--- config.mk ---
export PLATFORM = asap7
export DESIGN_NAME = mem_master
export DESIGN_NICKNAME = d
export VERILOG_FILES = /design/src/rtl/mem_master_pkg.sv /design/src/rtl/mem_rdcache.sv /design/src/rtl/mem_master.sv
export SDC_FILE = /design/constraint.sdc
export NUM_CORES = 1
export LEC_CHECK = 0
export BUFFER_PORTS_ARGS = -buffer_cell BUFx2_ASAP7_75t_R
export CORE_MARGIN = 2.5
export CORE_UTILIZATION = 46
export CORNER = WC
export CTS_CLUSTER_DIAMETER = 20
export CTS_CLUSTER_SIZE = 14
export DETAILED_ROUTE_END_ITERATION = 16
export PLACE_DENSITY = 0.84
export RECOVER_POWER = 50
export SLEW_MARGIN = 25
export SYNTH_ARGS = -nofsm -noshare
export SYNTH_HDL_FRONTEND = slang
export SYNTH_SLANG_ARGS = --single-unit
--- constraint.sdc ---
# times in ps, capacitances in fF
create_clock -name clk -period 350 [get_ports clk]
set_input_delay 70 -clock clk [delete_from_list [all_inputs] [get_ports clk]]
set_output_delay 70 -clock clk [all_outputs]
set_load 5 [all_outputs]
--- src/rtl/mem_master_pkg.sv ---
// Shared widths and FSM encoding for the mem_master CPU-to-memory bridge.
package mem_master_pkg;

    localparam int unsigned ADDR_W_DEF = 11;
    localparam int unsigned DATA_W_DEF = 16;

    typedef enum logic [1:0] {
        IDLE     = 2'd0,
        RD_ISSUE = 2'd1,
        RD_WAIT  = 2'd2,
        WR_ISSUE = 2'd3
    } state_e;

endpackage

--- src/rtl/mem_rdcache.sv ---
// One-entry last-read register (valid, tag, data) used by mem_master when
// MEM_MASTER_RDCACHE_EN is defined; filled on memory reads, written through on tag hits.
module mem_rdcache
    import mem_master_pkg::*;
#(
    parameter int unsigned ADDR_W = ADDR_W_DEF,
    parameter int unsigned DATA_W = DATA_W_DEF
) (
    input  logic              clk,
    input  logic              rst,
    input  logic [ADDR_W-1:0] lookup_addr,
    input  logic              fill_en,
    input  logic [ADDR_W-1:0] fill_addr,
    input  logic [DATA_W-1:0] fill_data,
    input  logic              wr_en,
    input  logic [ADDR_W-1:0] wr_addr,
    input  logic [DATA_W-1:0] wr_data,
    output logic              hit_c,
    output logic [DATA_W-1:0] data
);

    logic              valid_q, valid_d;
    logic [ADDR_W-1:0] tag_q,   tag_d;
    logic [DATA_W-1:0] data_q,  data_d;

    always_comb begin
        valid_d = valid_q;
        tag_d   = tag_q;
        data_d  = data_q;
        if (fill_en) begin
            valid_d = 1'b1;
            tag_d   = fill_addr;
            data_d  = fill_data;
        end else if (wr_en && valid_q && (wr_addr == tag_q)) begin
            data_d  = wr_data;
        end
    end

    always_ff @(posedge clk or posedge rst) begin
        if (rst) begin
            valid_q <= 1'b0;
            tag_q   <= '0;
            data_q  <= '0;
        end else begin
            valid_q <= valid_d;
            tag_q   <= tag_d;
            data_q  <= data_d;
        end
    end

    assign hit_c = valid_q && (lookup_addr == tag_q);
    assign data  = data_q;

endmodule

--- src/rtl/mem_master.sv ---
// CPU request to single-port memory bridge: one access at a time, registered strobes.
// Optional one-entry read cache enabled by defining MEM_MASTER_RDCACHE_EN.
module mem_master
    import mem_master_pkg::*;
#(
    parameter int unsigned ADDR_W = ADDR_W_DEF,
    parameter int unsigned DATA_W = DATA_W_DEF
) (
    input  logic              clk,
    input  logic              rst,
    input  logic              req,
    input  logic              we,
    input  logic [ADDR_W-1:0] addr,
    input  logic [DATA_W-1:0] wdata,
    output logic              ready,
    output logic              done,
    output logic [DATA_W-1:0] rdata,
    output logic [ADDR_W-1:0] mem_address,
    output logic [DATA_W-1:0] mem_data_in,
    output logic              mem_rd,
    output logic              mem_wr,
    input  logic [DATA_W-1:0] mem_data_out
);

    state_e            state_q, state_d;
    logic              ready_q, ready_d;
    logic              done_q, done_d;
    logic [DATA_W-1:0] rdata_q, rdata_d;
    logic [ADDR_W-1:0] mem_address_q, mem_address_d;
    logic [DATA_W-1:0] mem_data_in_q, mem_data_in_d;
    logic              mem_rd_q, mem_rd_d;
    logic              mem_wr_q, mem_wr_d;

    logic              hit_c;
    logic [DATA_W-1:0] cache_data;

`ifdef MEM_MASTER_RDCACHE_EN
    mem_rdcache #(
        .ADDR_W (ADDR_W),
        .DATA_W (DATA_W)
    ) u_rdcache (
        .clk         (clk),
        .rst         (rst),
        .lookup_addr (addr),
        .fill_en     (state_q == RD_WAIT),
        .fill_addr   (mem_address_q),
        .fill_data   (mem_data_out),
        .wr_en       (state_q == WR_ISSUE),
        .wr_addr     (mem_address_q),
        .wr_data     (mem_data_in_q),
        .hit_c       (hit_c),
        .data        (cache_data)
    );
`else
    assign hit_c      = 1'b0;
    assign cache_data = '0;
`endif

    // Next state and registered outputs; a cache hit sits in RD_ISSUE with mem_rd low.
    always_comb begin
        state_d       = state_q;
        done_d        = 1'b0;
        mem_rd_d      = 1'b0;
        mem_wr_d      = 1'b0;
        rdata_d       = rdata_q;
        mem_address_d = mem_address_q;
        mem_data_in_d = mem_data_in_q;
        case (state_q)
            IDLE: begin
                if (req) begin
                    mem_address_d = addr;
                    mem_data_in_d = wdata;
                    if (we) begin
                        state_d  = WR_ISSUE;
                        mem_wr_d = 1'b1;
                    end else begin
                        state_d  = RD_ISSUE;
                        mem_rd_d = !hit_c;
                    end
                end
            end
            RD_ISSUE: begin
                if (mem_rd_q) begin
                    state_d = RD_WAIT;
                end else begin
                    state_d = IDLE;
                    done_d  = 1'b1;
                    rdata_d = cache_data;
                end
            end
            RD_WAIT: begin
                state_d = IDLE;
                done_d  = 1'b1;
                rdata_d = mem_data_out;
            end
            WR_ISSUE: begin
                state_d = IDLE;
                done_d  = 1'b1;
            end
            default: state_d = IDLE;
        endcase
        ready_d = (state_d == IDLE);
    end

    always_ff @(posedge clk or posedge rst) begin
        if (rst) begin
            state_q       <= IDLE;
            ready_q       <= 1'b1;
            done_q        <= 1'b0;
            rdata_q       <= '0;
            mem_address_q <= '0;
            mem_data_in_q <= '0;
            mem_rd_q      <= 1'b0;
            mem_wr_q      <= 1'b0;
        end else begin
            state_q       <= state_d;
            ready_q       <= ready_d;
            done_q        <= done_d;
            rdata_q       <= rdata_d;
            mem_address_q <= mem_address_d;
            mem_data_in_q <= mem_data_in_d;
            mem_rd_q      <= mem_rd_d;
            mem_wr_q      <= mem_wr_d;
        end
    end

    assign ready       = ready_q;
    assign done        = done_q;
    assign rdata       = rdata_q;
    assign mem_address = mem_address_q;
    assign mem_data_in = mem_data_in_q;
    assign mem_rd      = mem_rd_q;
    assign mem_wr      = mem_wr_q;

endmodule

==> flow_metrics.tcl, run 1 <==
set metrics [dict create \
    diodes 0 \
    drv_slew 0 \
    wl_per_cell_um 1.877 \
    grt_pass1_vias 2364 \
    fin_crit_ps 339.8 \
    grt_max_degree 30 \
    yosysTopAreaCellShare 0.5348 \
    drt_wl_total_um 841 \
    routed.top_layer "M5" \
    fin_cells 448 \
    worstHoldStart "req" \
    fmaxAchievable_ghz 2.943 \
    hold_viol 0 \
    drv_cap 0 \
    wl_m2_um 296 \
    start_util 0.4802 \
    drive_above_1_share 0.5233 \
    required_ps 280 \
    die_y_um 13.69 \
    path_buf_inv 2 \
    drt_iter0_markers 58 \
    place.gp.congestion 0.5269 \
    drc 0 \
    startpoint "rdata[15]$_DFFE_PP0P_" \
    die_w_um 13.69 \
    fin_hold_ws_ps 13.87 \
    synth_area_leaders "DFFASRHQNx1 53%, OA21x2 8.2%, OR2x2 7.1%, INVx1 6.0%, OA211x2 5.4%" \
    cp_slowest_cell "DFFASRHQNx1" \
    cp_top_family "flip-flops" \
    status "finished, final reports clean" \
    via_per_inst 5.679 \
    ctsHtreeMaxLevel 2 \
    syn_to_final_growth_pct 30.81 \
    num-nets-final 433 \
    vias 2544 \
    path_max_fanout 2 \
    io_pins 94 \
    tritoncts "built" \
    first_pass_iters 4 \
    rows 31 \
    synth-xor-area-share 0 \
    hold_class "in -> reg" \
    cts_sinks 49 \
    core_area_um2 72.32 \
    r2r-start "state_q[1]$_DFF_PP0_" \
    post-route-util 0.6282 \
    cp-start-kind "flop" \
    port_buffers 93 \
    crit_chain "INVx1, BUFx3" \
    synth_seq_area_share 0.5348 \
    ant_nets 0 \
    grt_usage 0.05307 \
    maxSlewHeadroom 0.4886 \
    grt_pass1_wl_um 1273 \
    leakagePower_nw 421.6 \
    clockBufferDepth 2 \
    powerDensity_nw_per_um2 9001 \
    finClkSkew_ps 11.02 \
    cts.clk_slew.worst_paths_ps 68 \
    cts_buffers 5 \
    hpwl_um 675.6 \
    die_area_um2 187.4 \
    synthSimpleGateAreaFrac 0.1339 \
    synth_comb_area_leader "compound AO/OA/AOI/OAI gates" \
    dp_cells 422 \
    yosys.area.top_type "DFFASRHQNx1" \
    tightest_slew_ps 163.6 \
    syn-cell-area_um2 34.73 \
    grt_setup_unrepaired "true" \
    setup_violations 0 \
    m4WireLength_um 138 \
    ys_warn_count 1 \
    endpoint_kind "output pin" \
    p_total_mw 0.4089 \
    wl_m3_um 342 \
    fin_crit_sh 0.9708 \
    worstSetupPathType "reg -> out" \
    root_buffer "BUFx2" \
    yosysUniqueCellTypes 21 \
    synth_seq_cells 49 \
    synth_compound_area_frac 0.1822 \
    max_stage_delay_ps 114 \
    worstSkewPairLatency_ps 83 \
    overflow 0 \
    avgSynthCellArea_um2 0.1441 \
    synth_fa_ha_area_frac 0 \
    synthCells 241 \
    arrival_ps 270 \
    vdd_drop_max_mv 2.493 \
]
## flip-flops by register name (all words and copies together), names as in the netlist
| signal | flops |
|---|---|
| mem_address | 11 |
| mem_data_in | 16 |
| ready | 1 |
| rdata | 16 |
| done | 1 |
| mem_rd | 1 |
| mem_wr | 1 |
| state_q | 2 |
## synthesized netlist by cell type
library cell / number
BUFx3: 11
NOR2x1: 2
OA211x2: 16
AND3x1: 1
TIEHIx1: 1
INVx4: 1
NAND2x2: 2
BUFx6f: 5
AO21x1: 17
NAND2x1: 16
OAI21x1: 1
OR2x2: 28
DFFASRHQNx1: 49
BUFx2: 8
AND2x2: 1
BUFx4f: 3
BUFx12f: 1
INVx1: 48
NAND3x1: 1
INVx2: 1
OA21x2: 28
## through the flow
stage	setup TNS (ps)	area (um2)	setup slack [ps]
after global placement	0	43.07	2.133
after CTS	0	44.44	3.859
after floorplan	0	36.84	11.75
after detailed placement	-1.030	43.07	-0.6538
final	0	45.43	10.22
after global routing	-6.850	45.43	-3.653
## path summary, 6_finish.rpt
| check | end | slack, ps | cells past startpoint |
|---|---|---|---|
| max | rdata[15] | 10 | 2 |
| min | ready$_DFF_PP1_ | 14 | 3 |
| max reg2reg | mem_data_in[8]$_DFFE_PP0P_ | 18 | 4 |
| min reg2reg | done$_DFF_PP0_ | 98 | 2 |
| max in group asynchronous | mem_data_in[2]$_DFFE_PP0P_ | 186 | 5 |
| min in group asynchronous | ready$_DFF_PP1_ | 28 | 4 |
## per-layer routing
metal | global-route usage | up-vias
M6 | 0 | 0
M7 | 0 | -
M5 | 0.02625 | 0
M4 | 0.04681 | 50
M3 | 0.08821 | 178
M2 | 0.1037 | 1352
M1 | - | 964
## cell usage in the layout, fill, tap and decap left out, drive strengths merged
cell,Yosys,final
OA21,28,28
NAND2,18,19
AND3,1,1
NAND3,1,1
TIEHI,1,49
NOR2,2,2
AO21,17,17
DFFASRHQN,49,49
OR2,28,28
BUF,28,123
INV,50,51
OAI21,1,1
AND2,1,1
OA211,16,16
## timing repair
action,CTS,global route
endpoints found under the hold margin,2,0
gates cloned,1,0
pin swaps,2,0
setup endpoints to repair,17,17
hold buffers,3,0
resized for setup,1,8
setup buffers,3,12
## cells by family after synthesis
| kind of cell | count (synthesis) |
|---|---|
| DFF | 49 |
| AOI/OAI and AO/OA | 62 |
| and+or+nand+nor | 51 |
| other | 1 |
| buffers and inverters | 78 |
## power by group
part,internal (mW),leakage (nW),switching (mW)
clock,0.0220,10.0,0.0389
sequential,0.148,120,0.0112
combinational,0.0799,291,0.108
total,0.250,422,0.158
## worst reg2reg max path: stages (launching register included)
cell and delay [ps]:
DFFASRHQNx1 118, NAND3x1 47, BUFx5 61, OR2x2 47, OA21x2 31
## area by class of cell
class / count / area, um2
fill: 399 / 26.89
sequential: 49 / 18.57
multi-input combinational: 114 / 11.12
timing repair buffer: 117 / 8.894
inverter: 50 / 2.245
tie: 49 / 2.143
tap: 62 / 1.808
clock buffer: 6 / 0.5686
clock inverter: 1 / 0.07290
(Power assumes the default switching activity.)
==> inputs of run 2 (changes only) <==
--- a/config.mk
+++ b/config.mk
@@ -13,4 +13,5 @@
 export CTS_CLUSTER_SIZE = 14
 export DETAILED_ROUTE_END_ITERATION = 16
+export MAX_ROUTING_LAYER = M5
 export PLACE_DENSITY = 0.84
 export RECOVER_POWER = 50
==> constraint.sdc (replaced) <==
# times in ps, capacitances in fF
create_clock -name clk -period 350 [get_ports clk]
set_input_delay 87.5 -clock clk [delete_from_list [all_inputs] [get_ports clk]]
set_output_delay 87.5 -clock clk [all_outputs]
set_load 5 [all_outputs]
==> run 2 against run 1 <==
The run now ends with negative setup slack unresolved. Via count increased by 4.4%. Combinational power grew 15%. Maximum frequency is 4.1% lower. Sequential share of layout area down 2.3 points. Routed wire length rose by 3.0%. Power grew 9.1%. Clock-buffer cell count rose by 2. Critical endpoint unchanged. Largest power group unchanged.
==> flow_metrics.tcl, run 2 (synthesis results as in run 1) <==
set metrics [dict create \
    status "finished with violations" \
    violations "negative setup slack" \
    cp_top_family "flip-flops" \
    overflow 0 \
    grt_setup_unrepaired "true" \
    wl_m2_um 289 \
    grt_max_degree 28 \
    hpwl_um 667.4 \
    leakagePower_nw 478.2 \
    tritoncts "built" \
    fin_cells 476 \
    start_util 0.4802 \
    cp_slowest_cell "DFFASRHQNx1" \
    fin_crit_sh 1.013 \
    max_stage_delay_ps 111 \
    io_pins 94 \
    port_buffers 93 \
    diodes 0 \
    drive_above_1_share 0.5556 \
    grt_usage 0.06968 \
    swShare 0.3653 \
    powerDensity_nw_per_um2 9255 \
    via_per_inst 5.582 \
    arrival_ps 267 \
    worstSetupPathType "reg -> out" \
    die_w_um 13.69 \
    p_comb_frac 0.484 \
    worstSkewPairLatency_ps 82 \
    cts_buffers 5 \
    ant_nets 0 \
    wl_per_cell_um 1.819 \
    routed.top_layer "M5" \
    die_area_um2 187.4 \
    place.gp.congestion 0.5602 \
    required_ps 263 \
    fin_crit_ps 354.4 \
    root_buffer "BUFx2" \
    drt_wl_total_um 866 \
    drv_cap 0 \
    cts.clk_slew.worst_paths_ps 64 \
    fmaxAchievable_ghz 2.822 \
    layout_commonest_cell "BUFx2" \
    finClkSkew_ps 8.356 \
    pwr-share-clk 0.159 \
    fin_ws_ps -4.411 \
    setup_violations 2 \
    path_buf_inv 2 \
    drt_iter0_markers 84 \
    crit_chain "INVx1, BUFx3" \
    post-route-util 0.6663 \
    grt_pass1_wl_um 1299 \
    syn_to_final_growth_pct 38.75 \
    core_area_um2 72.32 \
    drc 0 \
    mostFrequentLayoutCells "101 x BUFx2, 49 x DFFASRHQNx1, 49 x TIEHIx1" \
    path_max_fanout 2 \
    vias 2657 \
    cts_sinks 49 \
    dp_cells 423 \
    endpoint_kind "output pin" \
    setup_tns_ps -5.288 \
    hold_class "in -> reg" \
    p_total_mw 0.4460 \
    seq_power_share 0.358 \
    tightest_slew_ps 162.5 \
    m4WireLength_um 151 \
    wl_m3_um 371 \
    drv_slew 0 \
    num-nets-final 460 \
    cp-start-kind "flop" \
    vdd_drop_max_mv 2.477 \
    maxSlewHeadroom 0.4921 \
    hold_viol 0 \
    die_y_um 13.69 \
    fin_area_um2 48.19 \
    clockBufferDepth 2 \
    grt_pass1_vias 2480 \
    rows 31 \
    ctsHtreeMaxLevel 2 \
    first_pass_iters 4 \
    dpl_cell_area_um2 43.22 \
    internal_power_mw 0.2826 \
    power.switching_mw 0.1629 \
]
-- run 2: changes by cell type in the layout (fill, tap and decap cells not counted) --
cell / previous run / this run
BUFx2: 111 / 101
BUFx5: 1 / 2
BUFx10: 1 / 2
BUFx3: 7 / 44
INVx3: 1 / 0
-- run 2: stage by stage --
step                setup slack (ps)  hold WS [ps]
floorplan                      11.75         80.25
global placement               1.795         87.42
detailed placement            -4.496         87.31
CTS                          -0.7008         9.838
global route                  -17.78         7.153
finish                        -4.411         12.80
-- run 2: what timing repair did --
item / 4_1_cts / 5_1_grt
hold endpoints to repair: 1 / 0
hold buffers: 1 / 0
pin swaps: 2 / 0
setup buffers: 21 / 22
endpoints found under the setup margin: 32 / 44
gates cloned: 1 / 0
gates resized for setup: 17 / 28
-- run 2: layout make-up --
class	instances	area [um2]
Tie cell	49	2.143
Inverter	50	2.245
Tap cell	62	1.808
Fill cell	380	24.13
Clock buffer	8	0.8456
Multi-Input combinational cell	114	11.12
Sequential cell	49	18.57
Timing Repair Buffer	144	11.45
-- run 2: power by group through the flow --
stage               combinational [mW]  sequential, mW  clock, mW
floorplan                        0.145           0.163          0
global placement                 0.174           0.164          0
detailed placement               0.176           0.164          0
CTS                              0.197           0.159     0.0718
global route                     0.226           0.161     0.0759
finish                           0.216           0.159     0.0707
-- run 2: worst paths after layout --
check	from	end	slack [ps]	depth (start not counted)
hold reg to reg	mem_rd$_DFF_PP0_	done$_DFF_PP0_	97	2
max in group asynchronous	rst	mem_data_in[2]$_DFFE_PP0P_	197	4
min in group asynchronous	rst	ready$_DFF_PP1_	20	3
hold / removal	we	mem_rd$_DFF_PP0_	13	2
setup / recovery	rdata[15]$_DFFE_PP0P_	rdata[15]	-4	2
setup reg to reg	state_q[1]$_DFF_PP0_	rdata[0]$_DFFE_PP0P_	9	4
-- run 2: routing by layer --
layer	up-vias	GRT usage
M3	216	0.09227
M4	47	0.03980
M5	0	0.02289
M7	-	-
M6	0	-
M1	1019	-
M2	1375	0.1108
-- run 2: worst reg2reg max path: cells and delay by family, from the launching register on --
family	cells	stage delay (ps)
flops	1	113
compound gates	2	78
buf+inv	1	74
simple gates	1	51
==> inputs of run 3 (changes only) <==
Settings changed: SETUP_SLACK_MARGIN set to 30.0.
==> run 3 against run 2 <==
The run now ends clean. Combinational power is 9% higher. Worst hold slack improved by 1.5 ps. Final cell count increased by 6.1%. Clock-buffer cell count did not move. Global-route usage up 0.36 points. Core utilization grew 3.4 points. Sequential cell count unchanged. Routed wire length increased by 4.6%.
==> flow_metrics.tcl, run 3 (synthesis results as in run 1) <==
set metrics [dict create \
    setup_tns_ps 0 \
    cts_hold_buf 0 \
    vdd_drop_max_mv 3.039 \
    tritoncts "built" \
    hold_end "mem_rd$_DFF_PP0_" \
    leakagePower_nw 513.1 \
    io_pins 94 \
    cts.clk_slew.worst_paths_ps 66 \
    core_area_um2 72.32 \
    hold_viol 0 \
    place.gp.congestion 0.5557 \
    hold_class "in -> reg" \
    hpwl_um 667.4 \
    path_max_fanout 2 \
    r2r_cells 5 \
    grt_pass1_wl_um 1371 \
    holdPathStages 2 \
    required_ps 263 \
    tightest_slew_ps 258.1 \
    grt_pass1_vias 2659 \
    rows 31 \
    endpoint_kind "output pin" \
    drv_cap 0 \
    fmaxAchievable_ghz 2.869 \
    worstSetupPathType "reg -> out" \
    die_y_um 13.69 \
    start_util 0.4802 \
    drc 0 \
    fin_crit_ps 348.5 \
    drt_wl_total_um 906 \
    grt_setup_unrepaired "true" \
    syn_to_final_growth_pct 45.80 \
    via_per_inst 5.547 \
    finClkSkew_ps 8.318 \
    dpl_cell_area_um2 43.35 \
    wl_per_cell_um 1.794 \
    worstHoldStart "we" \
    cp-start-kind "flop" \
    root_buffer "BUFx2" \
    r2r-start "state_q[1]$_DFF_PP0_" \
    drv_slew 0 \
    ant_nets 0 \
    diodes 0 \
    cts_sinks 49 \
    setup_violations 0 \
    port_buffers 93 \
    maxSlewHeadroom 0.1936 \
    first_pass_iters 4 \
    r2r_slack_ps 28 \
    fin_hold_ws_ps 14.28 \
    layout_commonest_cell "BUFx2" \
    die_area_um2 187.4 \
    status "finished, final reports clean" \
    grt_max_degree 28 \
    drive_above_1_share 0.5869 \
    overflow 0 \
    worstSkewPairLatency_ps 81 \
    fin_area_um2 50.64 \
    drt_iter0_markers 50 \
    arrival_ps 261 \
    vias 2801 \
    grt_usage 0.07327 \
    ctsHtreeMaxLevel 2 \
    mostFrequentLayoutCells "121 x BUFx2, 50 x BUFx3, 49 x DFFASRHQNx1, 49 x TIEHIx1, 47 x INVx1" \
    rr_endpoint "mem_address[0]$_DFFE_PP0P_" \
    die_w_um 13.69 \
    clockBufferDepth 2 \
    cts_buffers 5 \
    num-nets-final 489 \
    nFillCells 345 \
    powerDensity_nw_per_um2 9253 \
    fin_crit_sh 0.9958 \
]
==> run 3: cell types whose count changed in the layout (fill, tap and decap cells not counted), sizes merged <==
cell,delta
NAND2,+1
BUF,+28
==> run 3: report_power, final <==
part	internal, mW	switching [mW]
registers	0.148	0.0109
clock network	0.0359	0.0383
logic	0.115	0.119
==> run 3: per-stage QoR <==
| stage | utilization | setup slack, ps | cells | power, mW |
|---|---|---|---|---|
| 6_report | 0.7002 | 1.472 | 505 | 0.4686 |
| 5_1_grt | 0.7002 | -11.69 | 505 | 0.4852 |
| 3_5_place_dp | 0.5994 | -10.30 | 424 | 0.3411 |
| 2_1_floorplan | - | 17.98 | 289 | 0.3087 |
| 3_3_place_gp | 0.5994 | -4.488 | 424 | 0.3389 |
| 4_1_cts | 0.6750 | -4.246 | 481 | 0.4545 |
==> run 3: layer usage <==
| layer | up-vias | track usage | wire length [um] |
|---|---|---|---|
| M7 | - | - | 0 |
| M6 | 0 | - | 0 |
| M5 | 0 | 0.01974 | 43 |
| M4 | 43 | 0.04166 | 146 |
| M3 | 210 | 0.1038 | 401 |
| M2 | 1470 | 0.1125 | 315 |
| M1 | 1078 | - | - |
==> run 3: worst max path at each step <==
stage	end	cells after the start	start	slack [ps]
after global placement	rdata[1]$_DFFE_PP0P_	4	state_q[1]$_DFF_PP0_	-4
final	rdata[3]	2	rdata[3]$_DFFE_PP0P_	1
after detailed placement	rdata[1]$_DFFE_PP0P_	4	state_q[1]$_DFF_PP0_	-10
after floorplan	rdata[14]$_DFFE_PP0P_	6	state_q[1]$_DFF_PP0_	18
after CTS	rdata[0]	2	rdata[0]$_DFFE_PP0P_	-4
after global routing	mem_rd	2	mem_rd$_DFF_PP0_	-12
==> run 3: final cells by class <==
class	count	area, um2	area share
clock buffers	8	0.9185	0.01814
inverters	50	2.274	0.04492
multi-input cells	115	11.27	0.2226
flip-flops and latches	49	18.57	0.3668
well taps	62	1.808	0.03570
tie cells	49	2.143	0.04233
repair buffers	172	13.65	0.2695
==> run 3: timing repair <==
action                                  in CTS  in global routing
pin swaps                                    2                  1
gates cloned                                 2                  0
endpoints found under the setup margin      90                 69
resized for setup                           57                  8
setup buffers                               47                 24
==> run 3: worst max-delay path: stages, from the launching register on <==
cell and delay (ps):
DFFASRHQNx1 110, INVx1 28, BUFx3 40
